## src/rtl/elc3_debug_pkg.sv

```systemverilog
// Shared types and constants for the eLC-3 register-file debug port.
package elc3_debug_pkg;

   localparam int DATA_W = 16;
   localparam int NREGS = 8;
   localparam logic [2:0] LAST_REG = 3'(NREGS - 1);

   typedef enum logic [1:0] {
      OP_NOP,
      OP_READ,
      OP_WRITE,
      OP_DUMP
   } debug_op_t;

   typedef enum logic [1:0] {
      S_IDLE,
      S_RD,
      S_RSP,
      S_WR
   } dbg_state_t;

endpackage

```

## src/rtl/regfile_debug_port.sv

```systemverilog
// Debug-side initiator for the eLC-3 register file: read, write and
// dump-all commands while the CPU is halted.
module regfile_debug_port
   import elc3_debug_pkg::*;
(
   input  logic              Clk,
   input  logic              Reset,
   input  logic              Halted,
   input  logic              Cmd_Valid,
   output logic              Cmd_Ready,
   input  logic [1:0]        Cmd_Op,
   input  logic [2:0]        Cmd_Reg,
   input  logic [DATA_W-1:0] Cmd_Data,
   output logic              Rsp_Valid,
   input  logic              Rsp_Ready,
   output logic [2:0]        Rsp_Reg,
   output logic [DATA_W-1:0] Rsp_Data,
   output logic              Busy,
   output logic              Owns_RF,
   output logic              RF_LD_REG,
   output logic [2:0]        RF_DR,
   output logic [2:0]        RF_SR1,
   output logic [DATA_W-1:0] RF_In,
   input  logic [DATA_W-1:0] RF_SR1_Out
);

   dbg_state_t        state;
   logic [2:0]        idx;
   logic              dump;
   logic              owns;
   logic              rsp_valid;
   logic [2:0]        rsp_reg;
   logic [DATA_W-1:0] rsp_data;
   logic              rf_ld;
   logic [2:0]        rf_dr;
   logic [2:0]        rf_sr1;
   logic [DATA_W-1:0] rf_in;
   logic              accept;

   assign Cmd_Ready = Reset & Halted & (state == S_IDLE);
   assign accept    = Cmd_Valid & Cmd_Ready;

   assign Rsp_Valid = rsp_valid;
   assign Rsp_Reg   = rsp_reg;
   assign Rsp_Data  = rsp_data;
   assign Busy      = owns;
   assign Owns_RF   = owns;
   assign RF_LD_REG = rf_ld;
   assign RF_DR     = rf_dr;
   assign RF_SR1    = rf_sr1;
   assign RF_In     = rf_in;

   // Register-file controls are one-cycle registered pulses; they default
   // back to zero every cycle and are set only on entry to RD or WR.
   always_ff @(posedge Clk) begin
      if (!Reset) begin
         state     <= S_IDLE;
         idx       <= '0;
         dump      <= 1'b0;
         owns      <= 1'b0;
         rsp_valid <= 1'b0;
         rsp_reg   <= '0;
         rsp_data  <= '0;
         rf_ld     <= 1'b0;
         rf_dr     <= '0;
         rf_sr1    <= '0;
         rf_in     <= '0;
      end else begin
         rf_ld  <= 1'b0;
         rf_dr  <= '0;
         rf_in  <= '0;
         rf_sr1 <= '0;
         unique case (state)
            S_IDLE: begin
               if (accept) begin
                  unique case (debug_op_t'(Cmd_Op))
                     OP_READ: begin
                        idx    <= Cmd_Reg;
                        dump   <= 1'b0;
                        rf_sr1 <= Cmd_Reg;
                        owns   <= 1'b1;
                        state  <= S_RD;
                     end
                     OP_WRITE: begin
                        rf_ld <= 1'b1;
                        rf_dr <= Cmd_Reg;
                        rf_in <= Cmd_Data;
                        owns  <= 1'b1;
                        state <= S_WR;
                     end
                     OP_DUMP: begin
                        idx    <= '0;
                        dump   <= 1'b1;
                        rf_sr1 <= '0;
                        owns   <= 1'b1;
                        state  <= S_RD;
                     end
                     OP_NOP: ;
                  endcase
               end
            end
            S_RD: begin
               rsp_data  <= RF_SR1_Out;
               rsp_reg   <= idx;
               rsp_valid <= 1'b1;
               state     <= S_RSP;
            end
            S_RSP: begin
               if (Rsp_Ready) begin
                  rsp_valid <= 1'b0;
                  // A dump stops at the last register instead of wrapping.
                  if (dump && idx != LAST_REG) begin
                     idx    <= idx + 3'd1;
                     rf_sr1 <= idx + 3'd1;
                     state  <= S_RD;
                  end else begin
                     owns  <= 1'b0;
                     state <= S_IDLE;
                  end
               end
            end
            S_WR: begin
               owns  <= 1'b0;
               state <= S_IDLE;
            end
         endcase
      end
   end

endmodule
```

## config.mk

```make
export PLATFORM = asap7
export DESIGN_NAME = regfile_debug_port
export DESIGN_NICKNAME = d
export VERILOG_FILES = /design/src/rtl/elc3_debug_pkg.sv /design/src/rtl/regfile_debug_port.sv
export SDC_FILE = /design/constraint.sdc
export NUM_CORES = 1
export LEC_CHECK = 0
export ABC_CLOCK_PERIOD_IN_PS = 305
export BUFFER_PORTS_ARGS = -buffer_cell BUFx2_ASAP7_75t_R
export CORE_MARGIN = 1
export CORE_UTILIZATION = 35
export CORNER = BC
export DETAILED_ROUTE_END_ITERATION = 10
export SLEW_MARGIN = 30
export SYNTH_ARGS = -nofsm -noshare
export SYNTH_HDL_FRONTEND = slang
export SYNTH_SLANG_ARGS = --single-unit
```

## constraint.sdc

```tcl
# times in ps, capacitances in fF
create_clock -name Clk -period 305 [get_ports Clk]
set_input_delay 91.5 -clock Clk [delete_from_list [all_inputs] [get_ports Clk]]
set_output_delay 91.5 -clock Clk [all_outputs]
set_load 10 [all_outputs]
```

## After elaboration in Yosys (flattened, before gate mapping)

Cells that the tools add are included.

| storage, ports and cells | value |
|---|---|
| logic and storage cells | 68 |
| flip-flop bits (word level) | 50 |
| output and inout port bits | 46 |

| operators by class | value |
|---|---|
| equal/unequal tests | 14 |
| add/sub/neg operators | 1 |
| multiplexer cells | 24 |
| bitwise operators | 3 |
| reductions and logical operators | 15 |

Operators by type and width:

| operator | number |
|---|---|
| $mux W3 | 7 |
| $pmux W3 S2 | 3 |
| $ne A2 B2 Y1 const B | 5 |
| $reduce_and A5 Y1 | 2 |
| $reduce_and A3 Y1 | 3 |
| $eq A2 B2 Y1 const B | 4 |
| $pmux W2 S4 | 1 |
| $mux W1 | 7 |
| $reduce_bool A2 Y1 | 3 |
| $eq A2 B1 Y1 const B | 2 |
| $mux W2 | 2 |
| $pmux W1 S2 | 2 |
| $pmux W2 S2 | 1 |
| $reduce_and A4 Y1 | 1 |
| $add A3 B1 Y3 const B | 1 |
| $and A1 B1 Y1 | 3 |
| $ne A3 B1 Y1 const B | 1 |
| $ne A3 B2 Y1 const B | 1 |
| $ne A3 B3 Y1 const B | 1 |
| $pmux W1 S3 | 1 |
| $reduce_bool A3 Y1 | 1 |
| $reduce_or A3 Y1 | 1 |
| $logic_not A2 Y1 | 1 |
| $reduce_and A2 Y1 | 1 |
| other kinds (2) | 2 |

## Logic depth before layout (Yosys ltp)

Gate-level depths: netlist (run 1).

| depth | value |
|---|---|
| depth after elaboration | 5 |
| depth in mapped cells | 5 |
| gate-level depth less buffers | 4 |

## Worst setup path before layout (run 1)

Ideal clock, no wire load.

| timing path | value |
|---|---|
| path kind | in2out |
| start | input port Reset |
| end | output port Cmd_Ready |
| data arrival time | 180.5 ps |
| path buffers | 2 |
| cell stages on the path | 3 |
| path slack | 33.0 ps |
| cells stage by stage | BUFx2 BUFx2 AND4x1 |

| on the way | value |
|---|---|
| word-level cells in the longest chain between the ends | 2 |

Ends and longest elaborated chain:

| what | RTL line | text |
|---|---|---|
| start: declaration | regfile_debug_port.sv:7 | `input logic Reset,` |
| $and A1 B1 Y1 (2 in a row) | regfile_debug_port.sv:40 | `assign Cmd_Ready = Reset & Halted & (state == S_IDLE);` |
| end: declaration | regfile_debug_port.sv:10 | `output logic Cmd_Ready,` |

Every way passes these cells.

## Worst setup path in the final report (run 1)

| timing path | value |
|---|---|
| start | register state[0] |
| end | output port Cmd_Ready |

| on the way | value |
|---|---|
| word-level cells in the longest chain between the ends | 2 |

Ends and longest elaborated chain:

| what | RTL line | text |
|---|---|---|
| start: declaration | regfile_debug_port.sv:27 | `dbg_state_t state;` |
| start signal: assignment | regfile_debug_port.sv:57 | `state <= S_IDLE;` |
| start signal: assignment | regfile_debug_port.sv:82 | `state <= S_RD;` |
| start signal: assignment | regfile_debug_port.sv:89 | `state <= S_WR;` |
| $logic_not A2 Y1 | regfile_debug_port.sv:40 |  |
| $and A1 B1 Y1 | regfile_debug_port.sv:40 |  |

Every way passes these cells.

==> results of run 1 <==
==> per-layer routing <==
metal	track usage	vias up
M1	-	865
M2	0.131	1024
M3	0.0988	129
M4	0.0345	28
M5	0.0214	0
M6	0	0
M7	0	-
==> worst reg2reg max path, stage by stage, from the launching register on <==
cell and delay [ps]:
DFFHQNx1 70, INVx1 20, BUFx3 30, NAND2x1 60, OA211x2 35
==> layout make-up <==
class | count | area, um2 | area share
sequential | 50 | 14.6 | 0.389
inverter | 54 | 2.38 | 0.0634
tap | 66 | 1.92 | 0.0513
clock inverter | 1 | 0.0729 | 0.00194
clock buffer | 7 | 0.510 | 0.0136
timing repair buffer | 90 | 6.60 | 0.176
multi-input combinational | 100 | 11.4 | 0.305
==> stage by stage <==
stage	utilization	hold slack, ps	power (mW)	worst slack, ps	instance area (um2)
2_1_floorplan	-	38.9	0.319	33.0	29.7
3_3_place_gp	0.451	40.9	0.340	50.7	36.9
3_5_place_dp	0.451	41.1	0.340	50.7	36.9
4_1_cts	0.458	43.0	0.442	44.8	37.5
5_1_grt	0.458	45.4	0.451	37.9	37.5
6_report	0.458	43.1	0.440	44.7	37.5
==> where the power goes <==
part	total [mW]	internal (mW)	switching (mW)
Combinational	0.0728	0.0310	0.0417
Clock	0.110	0.0327	0.0771
Sequential	0.258	0.255	0.00299
==> flip-flops by register name (all words and copies together) (netlist names) <==
signal	flops
Rsp_Data	16
RF_In	16
Rsp_Valid	1
state	2
RF_LD_REG	1
Rsp_Reg	3
RF_DR	3
RF_SR1	3
dump	1
idx	3
Busy	1
==> cell usage in the layout, fill, tap and decap left out, types with 2 or more instances in the layout <==
| cell type | synthesis | final |
|---|---|---|
| DFFHQNx1 | 50 | 50 |
| NAND2x1 | 4 | 4 |
| AND2x4 | 19 | 19 |
| AND4x1 | 2 | 2 |
| AO32x1 | 3 | 3 |
| INVx1 | 53 | 53 |
| BUFx3 | 1 | 3 |
| BUFx2 | 10 | 94 |
| AND2x2 | 3 | 3 |
| AND3x1 | 3 | 3 |
| AO21x1 | 24 | 24 |
| OA211x2 | 25 | 25 |
| OA21x2 | 3 | 3 |
==> final timing paths <==
kind / startpoint / slack (ps) / endpoint / depth (start not counted)
min: Busy / 43 / Busy / 1
max: state[0] / 45 / Cmd_Ready / 2
min reg2reg: Busy / 43 / Busy / 1
max reg2reg: state[0] / 83 / Rsp_Data[14] / 4
==> synth_stat cells, types with 2 or more instances <==
cell type   n  area share
OA21x2      3       0.010
AND2x4     19       0.093
AND2x2      3      0.0088
AO21x1     24       0.071
INVx1      53       0.078
AO32x1      3       0.012
DFFHQNx1   50        0.49
AND4x1      2      0.0069
OA211x2    25       0.098
BUFx6f      2      0.0098
NAND2x1     4       0.012
AND3x1      3      0.0088
BUFx2      10       0.025
==> cells by family (layout without fill, tap and decap cells) <==
group,count (synthesis),count (layout)
buffers and inverters,68,152
XOR/XNOR,1,1
flip-flops,50,50
AO/OA/AOI/OAI,62,62
AND/OR/NAND/NOR,37,37
==> parameters.txt, run 1 <==
Parameter                              Value

Worst setup path
  Largest delay share family, worst path ... flip-flops
  Worst path bufs/invs ... 1
  CP Cell Sequence ... AND4x1 > BUFx2
  Critical Path RT ... between 200 and 250 ps
  Maximum fanout along the worst path ... 13
  CP peak stage delay ... 70 ps
  Crit Path Category ... reg2out
  Master of the slowest instance on the critical path ... DFFHQNx1
  Critical path data arrival time ... 169 ps
  Kind of end point of the critical path ... output port
  Type of element launching the critical path ... flip-flop

CTS
  Quantity of gates resized following cts ... 0
  Number of buffers on the longest clock path ... 2
  Post-CTS setup-driven buffer insertion count ... 0
  CTS tree ... done
  Clk sink count ... 50
  Clock-pin slew on the worst setup and hold paths ... 32 ps
  Number of levels the H-tree was split into ... 2
  Post-cts hold buffer count ... 0
  Root buffer selected by CTS ... BUFx2
  Clock insertion delay at the later pin of the skew report ... 42 ps
  Number of CTS-inserted buffers ... 5

Route
  Avg Vias per Cell ... 5.56
  Total length of routed M3 wires ... 229 um
  Routed wl M4 ... 86 um
  Wire length the detailed router placed on M2 ... 237 um
  Final routed wirelength across all metal layers ... 578 um
  Antenna viol nets, final ... 0
  Top routing layer in use ... M5
  Number of optimization iterations in the first detailed-route pass ... 2
  Total via count after detailed routing ... 2046
  Average routed wire per standard cell ... between 1.5 and 2 um
  Drt drc ... 0
  Drt initial violations ... 90

Synthesis
  Proportion of register bits with asynchronous set or reset after synthesis ... 0
  Share of the synthesized area in compound gates (AO/OA/AOI/OAI) ... 0.224
  #FFs+latches synth ... 50
  Adder-cell share of the synthesized area ... 0
  Simple-gate share of the synthesized area ... 0.154
  Cell count after synthesis ... 218
  Main combinational cell family by area after synthesis ... compound AO/OA/AOI/OAI gates
  Register area share after synthesis ... 0.490
  XOR/XNOR Fraction of Synth Area ... 0.00539
  Count of warnings emitted by yosys ... 1
  Commonest register cell after synthesis ... DFFHQNx1
  Number of nets in the synthesized netlist ... 260
  Synthesized area per cell ... roughly 0.14 um2
  Number of unique standard cell types used by synthesis ... 30
  Netlist area before placement ... ~30 um2

Timing
  Final worst clock skew ... between 4 and 5 ps
  Final number of hold-violating endpoints ... 0
  RSZ-0062 raised after global routing ... no
  Final number of setup-violating endpoints ... 0
  Final Critical Period ... 260 ps
  Total negative setup slack ... 0 ps
  Worst Max-Slew Pin Slew ... 110 ps
  Final cycle utilization of the critical path ... 0.853
  Worst max-slew margin expressed relative to the limit ... 0.656
  Fmax ... approximately 3.8 GHz
  Number of max-slew violations in the final report ... 0

Floorplan
  Horizontal extent of the die ... 11.2 um
  Initial standard-cell utilization of the core ... 0.364
  # IOs ... 88
  Total core area ... 81.8 um2
  Die span in y ... 11.2 um
  Total Die Area ... 126 um2
  # rows ... 33

Layout
  ANT cells ... 0
  Nets@finish ... 343
  Number of filler instances in the final layout ... 444
  Share of cells above drive strength 1 ... 0.517
  Area added between synthesis and finish ... 26.0%
  Count of placed standard cells in the final layout, fillers left out ... 368

Power and ir drop
  Areal power density over the cells ... about 12000 mW/mm2
  Static leakage ... 25.0 nW
  Worst voltage drop across the vdd grid ... 2650 uV

Placement
  Placed cells ... 360
  Estimated wirelength of the detail-placed design ... around 440 um
  Final weighted congestion in routability-driven placement ... 0.544
  Number of buffers inserted by port buffering ... 87

GRT
  Congestion Overflow GR ... 0
  Via count of the first global-routing pass ... 2046
  Total GRT Usage ... 0.0577
  First-pass GRT wire length ... approximately 940 um
  Maximum number of pins on one net before global-route repair ... 25

Flow run
  Max-cap check violation count ... 0

Run status
  Result of the run ... complete, no violations

Worst hold path
  Worst min-delay path category ... reg2reg
(Power assumes the default switching activity.)
==> inputs of run 2 (changes only) <==
--- a/config.mk
+++ b/config.mk
@@ -5,12 +5,16 @@
 export SDC_FILE = /design/constraint.sdc
 export NUM_CORES = 1
 export LEC_CHECK = 0
+export ABC_AREA = 1
 export ABC_CLOCK_PERIOD_IN_PS = 305
 export BUFFER_PORTS_ARGS = -buffer_cell BUFx2_ASAP7_75t_R
+export CELL_PAD_IN_SITES_DETAIL_PLACEMENT = 1
+export CELL_PAD_IN_SITES_GLOBAL_PLACEMENT = 1
 export CORE_MARGIN = 1
 export CORE_UTILIZATION = 35
 export CORNER = BC
 export DETAILED_ROUTE_END_ITERATION = 10
+export PLACE_DENSITY_LB_ADDON = 0.1
 export SLEW_MARGIN = 30
 export SYNTH_ARGS = -nofsm -noshare
 export SYNTH_HDL_FRONTEND = slang
==> parameters.txt, run 2 <==
Parameter                              Value

Placement
  Worst slack after detailed placement ... 50.3 ps (-0.432 ps)
  Estimated wirelength of the detail-placed design ... 465 um (+5.7%)
  Final weighted congestion in routability-driven placement ... 0.518 (-4.9%)
  Number of buffers inserted by port buffering ... 87 (unchanged)
  Placed cells ... 385 (+6.9%)

CTS
  Root buffer selected by CTS ... BUFx2
  Post-CTS setup-driven buffer insertion count ... 0 (unchanged)
  Clk sink count ... 50 (unchanged)
  Post-cts hold buffer count ... 0 (unchanged)
  Number of levels the H-tree was split into ... 2 (unchanged)
  Clock-pin slew on the worst setup and hold paths ... 33 ps (about the same)
  CTS tree ... done
  Quantity of gates resized following cts ... 0 (unchanged)
  Clock insertion delay at the later pin of the skew report ... 41 ps (about the same)
  Number of CTS-inserted buffers ... 5 (unchanged)
  Number of buffers on the longest clock path ... 2 (unchanged)

Layout
  Most common cell after layout, fill and taps aside ... BUFx2
  Share of cells above drive strength 1 ... 0.505 (-0.0119)
  Area of the multi-input gates ... 12.6 um2 (+10%)
  ANT cells ... 0 (unchanged)
  Nets@finish ... 366 (+6.7%)
  Area occupied by registers ... 14.6 um2 (unchanged)
  Count of placed standard cells in the final layout, fillers left out ... 393 (+6.8%)
  Most frequent cells in the layout ... 93 x BUFx2, 61 x INVx1, 50 x DFFHQNx1
  Area added between synthesis and finish ... 27.0%
  Number of filler instances in the final layout ... 600 (+35%)

Synthesis
  Netlist area before placement ... 30.9 um2 (+4.0%)
  Number of unique standard cell types used by synthesis ... 23 (-23%)
  Synthesized area per cell ... 0.130 um2 (-4.8%)
  Synth area leader ... DFFHQNx1
  Ranking of synthesized cells by area ... DFFHQNx1 47%, OA21x2 13%, INVx1 8.6%
  Leading cell types by count after synthesis ... 61 x INVx1, 50 x DFFHQNx1, 38 x OA21x2, 15 x NOR2x1, 11 x AOI21x1
  Share of the synthesized area in the top cell type ... 0.471 (-0.0187)
  Number of nets in the synthesized netlist ... 280 (+7.7%)
  Most repeated cell in the gate-level netlist after synthesis ... INVx1
  Proportion of register bits with asynchronous set or reset after synthesis ... 0 (unchanged)
  Commonest register cell after synthesis ... DFFHQNx1
  Cell count after synthesis ... 238 (+9.2%)
  #FFs+latches synth ... 50 (unchanged)
  Register area share after synthesis ... 0.471 (-0.0187)
  Count of warnings emitted by yosys ... 1 (unchanged)

Timing
  Worst Max-Slew Pin Slew ... 70.4 ps (-39.7 ps)
  Final worst clock skew ... 3.87 ps (-0.199 ps)
  Setup slack of the critical path after layout ... 33.5 ps (-11.2 ps)
  Worst hold margin ... 44.7 ps (+1.64 ps)
  Final cycle utilization of the critical path ... 0.890 (+0.0367)
  Final Critical Period ... 271 ps (+11.2 ps)
  RSZ-0062 raised after global routing ... no
  Number of max-slew violations in the final report ... 0 (unchanged)
  Worst max-slew margin expressed relative to the limit ... 0.780 (+0.124)
  Total negative setup slack ... 0 ps (unchanged)
  Final number of setup-violating endpoints ... 0 (unchanged)
  Fmax ... 3.68 GHz (-4.1%)
  Final number of hold-violating endpoints ... 0 (unchanged)

Floorplan
  Total core area ... 85.8 um2 (+4.8%)
  Die span in y ... 11.4 um (+1.6%)
  # IOs ... 88 (unchanged)
  # rows ... 34 (+3.0%)
  Initial standard-cell utilization of the core ... 0.361 (-0.00305)
  Total Die Area ... 130 um2 (+3.3%)
  Horizontal extent of the die ... 11.4 um (+1.6%)

Run status
  Result of the run ... complete, no violations

Power and ir drop
  Static leakage ... 24.0 nW (-4.0%)
  Total chip power ... 0.517 mW (+18%)
  Areal power density over the cells ... 13200 mW/mm2 (+12%)
  Worst voltage drop across the vdd grid ... 2720 uV (+2.7%)

Worst setup path
  CP Cell Sequence ... NAND2x2 > NOR2x2 > BUFx2
  Critical Path RT ... 214 ps (about the same)
  Maximum fanout along the worst path ... 7 (-6)
  Type of element launching the critical path ... flip-flop
  Kind of end point of the critical path ... output port
  Master of the slowest instance on the critical path ... DFFHQNx1
  Critical path data arrival time ... 180 ps (+11 ps)
  CP peak stage delay ... 62 ps (-7 ps)
  Crit Path Category ... reg2out

GRT
  Congestion Overflow GR ... 0 (unchanged)
  Maximum number of pins on one net before global-route repair ... 24 (-4.0%)
  First-pass GRT wire length ... 947 um (+0.32%)
  Via count of the first global-routing pass ... 2262 (+11%)
  Total GRT Usage ... 0.0587 (+0.000920)

Route
  Total via count after detailed routing ... 2052 (+0.29%)
  Antenna viol nets, final ... 0 (unchanged)
  Avg Vias per Cell ... 5.22 (-6.1%)
  Drt drc ... 0 (unchanged)
  Number of optimization iterations in the first detailed-route pass ... 2 (unchanged)
  Drt initial violations ... 55 (-39%)
  Final routed wirelength across all metal layers ... 570 um (-1.4%)
  Average routed wire per standard cell ... 1.45 um (-7.7%)

Flow run
  Max-cap check violation count ... 0 (unchanged)

Worst hold path
  Worst min-delay path category ... reg2reg
## run 2: power by group
part	internal, mW	switching (mW)
Sequential	0.263	0.00470
Combinational	0.0414	0.0748
Clock	0.0568	0.0771
Total	0.361	0.157
## run 2: metrics by stage
step | area [um2] | util
2_1_floorplan | 30.9 | -
4_1_cts | 39.3 | 0.458
3_5_place_dp | 38.5 | 0.449
3_3_place_gp | 38.5 | 0.449
6_report | 39.3 | 0.458
5_1_grt | 39.3 | 0.458
## run 2: final timing paths
check / from / to / slack (ps) / cells after the start
max: state[0] / Cmd_Ready / 34 / 3
min: Rsp_Valid / Rsp_Valid / 45 / 1
max reg2reg: state[0] / RF_In[10] / 118 / 4
min reg2reg: Rsp_Valid / Rsp_Valid / 45 / 1
## run 2: layout make-up
class | instances | area share
Tap cell | 68 | 0.0505
Timing Repair Buffer | 89 | 0.166
Sequential cell | 50 | 0.371
Inverter | 64 | 0.0724
Multi-Input combinational cell | 114 | 0.320
Clock buffer | 8 | 0.0201
## run 2: kinds of logic after synthesis
group,count (synthesis),synth area share
DFF,50,0.471
and+or+nand+nor,54,0.186
AOI/OAI and AO/OA,59,0.215
xor gates and xnor gates,1,0.00519
buffers and inverters,74,0.123
## run 2: critical path: cells and delay by family (launching register included)
| family | cells | cell delay (ps) |
|---|---|---|
| flops | 1 | 62 |
| buf+inv | 1 | 28 |
| simple gates | 2 | 46 |
## run 2: per-layer routing
layer | vias to the layer above | global-route usage | routed length (um)
M3 | 102 | 0.110 | 248
M1 | 885 | - | -
M4 | 67 | 0.0294 | 45
M2 | 998 | 0.114 | 210
M7 | - | 0 | 0
M6 | 0 | 0 | 0
M5 | 0 | 0.0371 | 66
==> inputs of run 3 (changes only) <==
--- a/config.mk
+++ b/config.mk
@@ -8,13 +8,11 @@
 export ABC_AREA = 1
 export ABC_CLOCK_PERIOD_IN_PS = 305
 export BUFFER_PORTS_ARGS = -buffer_cell BUFx2_ASAP7_75t_R
-export CELL_PAD_IN_SITES_DETAIL_PLACEMENT = 1
-export CELL_PAD_IN_SITES_GLOBAL_PLACEMENT = 1
 export CORE_MARGIN = 1
-export CORE_UTILIZATION = 35
+export CORE_UTILIZATION = 54
 export CORNER = BC
 export DETAILED_ROUTE_END_ITERATION = 10
-export PLACE_DENSITY_LB_ADDON = 0.1
+export PLACE_DENSITY = 0.86
 export SLEW_MARGIN = 30
 export SYNTH_ARGS = -nofsm -noshare
 export SYNTH_HDL_FRONTEND = slang
==> parameters.txt, run 3 (synthesis gave the netlist of run 2 again) <==
Parameter                              Value

Power and ir drop
  Worst voltage drop across the vdd grid ... 3440 uV (+27%)
  Total chip power ... 0.516 mW (-0.24%)
  Internal power summed over all cells ... 0.360 mW (-0.11%)
  Fraction of power spent switching nets ... 0.302 (-0.000930)
  Gate power share ... 0.225 (about the same)
  Net switching power ... 0.156 mW (-0.55%)
  Sequential fraction of design power ... 0.518 (about the same)
  Areal power density over the cells ... 13300 mW/mm2 (+1.0%)
  Static leakage ... 23.9 nW (-0.55%)
  Clock power frac ... 0.257 (-0.002)

Layout
  Share of cells above drive strength 1 ... 0.503 (-0.00153)
  Area added between synthesis and finish ... 25.4%
  Nets@finish ... 365 (-0.27%)
  Count of placed standard cells in the final layout, fillers left out ... 378 (-3.8%)
  ANT cells ... 0 (unchanged)
  Most frequent cells in the layout ... 93 x BUFx2, 61 x INVx1, 50 x DFFHQNx1
  Most common cell after layout, fill and taps aside ... BUFx2

GRT
  M4 Track Usage GR ... 0.0294 (about the same)
  Via count of the first global-routing pass ... 2157 (-4.6%)
  Total GRT Usage ... 0.0780 (+0.0194)
  Global-route layer with the greatest usage ... M3
  First-pass GRT wire length ... 889 um (-6.1%)
  Congestion Overflow GR ... 0 (unchanged)
  Maximum number of pins on one net before global-route repair ... 24 (unchanged)
  Global-route M2 utilization ... 0.137 (+0.0231)
  M3 capacity usage during global routing ... 0.159 (+0.0491)

Timing
  Final number of setup-violating endpoints ... 0 (unchanged)
  Final cycle utilization of the critical path ... 0.888 (-0.00210)
  Fmax ... 3.69 GHz (+0.24%)
  Number of max-slew violations in the final report ... 0 (unchanged)
  Worst max-slew margin expressed relative to the limit ... 0.619 (-0.161)
  Worst Max-Slew Pin Slew ... 122 ps (+51.5 ps)
  Final Critical Period ... 271 ps (-0.641 ps)
  Final worst clock skew ... 4.95 ps (+1.08 ps)
  Final number of hold-violating endpoints ... 0 (unchanged)
  RSZ-0062 raised after global routing ... no
  Total negative setup slack ... 0 ps (unchanged)

CTS
  Clock-pin slew on the worst setup and hold paths ... 32 ps (about the same)
  Post-cts hold buffer count ... 0 (unchanged)
  Post-CTS setup-driven buffer insertion count ... 0 (unchanged)
  Root buffer selected by CTS ... BUFx2
  Number of buffers on the longest clock path ... 2 (unchanged)
  Number of CTS-inserted buffers ... 5 (unchanged)
  Clock insertion delay at the later pin of the skew report ... 42 ps (about the same)
  CTS tree ... done
  Clk sink count ... 50 (unchanged)
  Number of levels the H-tree was split into ... 2 (unchanged)
  Quantity of gates resized following cts ... 0 (unchanged)

Route
  Total via count after detailed routing ... 2117 (+3.2%)
  Average routed wire per standard cell ... 1.46 um (+0.32%)
  Drt initial violations ... 21 (-62%)
  Antenna viol nets, final ... 0 (unchanged)
  Drt drc ... 0 (unchanged)
  Final routed wirelength across all metal layers ... 550 um (-3.5%)
  Number of optimization iterations in the first detailed-route pass ... 4 (+2)
  Avg Vias per Cell ... 5.60 (+7.3%)

Floorplan
  Die span in y ... 9.57 um (-16%)
  Total core area ... 54.7 um2 (-36%)
  # IOs ... 88 (unchanged)
  Total Die Area ... 91.5 um2 (-30%)
  # rows ... 27 (-21%)
  Horizontal extent of the die ... 9.57 um (-16%)
  Initial standard-cell utilization of the core ... 0.565 (+0.205)

Worst setup path
  Maximum fanout along the worst path ... 7 (unchanged)
  Kind of end point of the critical path ... output port
  Crit Path Category ... reg2out
  Critical path data arrival time ... 179 ps (about the same)
  Critical Path RT ... 214 ps (about the same)
  Type of element launching the critical path ... flip-flop

Flow run
  Max-cap check violation count ... 0 (unchanged)

Placement
  Estimated wirelength of the detail-placed design ... 454 um (-2.4%)
  Placed cells ... 370 (-3.9%)
  Final weighted congestion in routability-driven placement ... 0.512 (-1.1%)
  Number of buffers inserted by port buffering ... 87 (unchanged)

Run status
  Result of the run ... complete, no violations

Worst hold path
  Worst min-delay path category ... reg2reg
==> run 3: cell count changes in the layout (fill, tap and decap cells not counted), sizes merged <==
cell | before | now
BUF | 97 | 96
==> run 3: final timing paths <==
kind	slack, ps	start	cells after the start	end
max	34	state[0]	3	Cmd_Ready
max reg2reg	94	state[0]	4	Rsp_Data[1]
min	45	Rsp_Valid	1	Rsp_Valid
min reg2reg	45	Rsp_Valid	1	Rsp_Valid
==> run 3: final cells by class <==
| type | count | area, um2 |
|---|---|---|
| fillers | 300 | 16.0 |
| flip-flops and latches | 50 | 14.6 |
| multi-input cells | 114 | 12.6 |
| repair buffers | 88 | 6.43 |
| inverters | 64 | 2.84 |
| well taps | 54 | 1.57 |
| clock buffers | 8 | 0.787 |
==> run 3: routing by layer <==
layer  routed length, um  up-vias
M7                     0        -
M6                     0        0
M5                    69        2
M4                    42       78
M3                   265      123
M2                   171     1031
M1                     -      883
==> run 3: power by group through the flow <==
stage               clock network, mW  registers (mW)  logic, mW
finish                          0.133           0.267      0.116
global route                    0.140           0.268      0.120
CTS                             0.133           0.267      0.117
detailed placement                  0           0.277      0.117
global placement                    0           0.277      0.115
floorplan                           0           0.276     0.0905
==> run 3: worst max-delay path, stage by stage, from the launching register on <==
cell and delay, ps:
DFFHQNx1 62, NAND2x2 29, NOR2x2 17, BUFx2 28
==> run 3: stage by stage <==
| step | utilization | cell area [um2] | worst slack (ps) | hold slack (ps) |
|---|---|---|---|---|
| final | 0.709 | 38.8 | 34.2 | 44.9 |
| after global routing | 0.709 | 38.8 | 27.7 | 46.9 |
| after CTS | 0.709 | 38.8 | 33.6 | 44.7 |
| after detailed placement | 0.694 | 38.0 | 50.7 | 43.0 |
| after global placement | 0.694 | 38.0 | 51.5 | 42.6 |
| after floorplan | - | 30.9 | 65.9 | 40.7 |
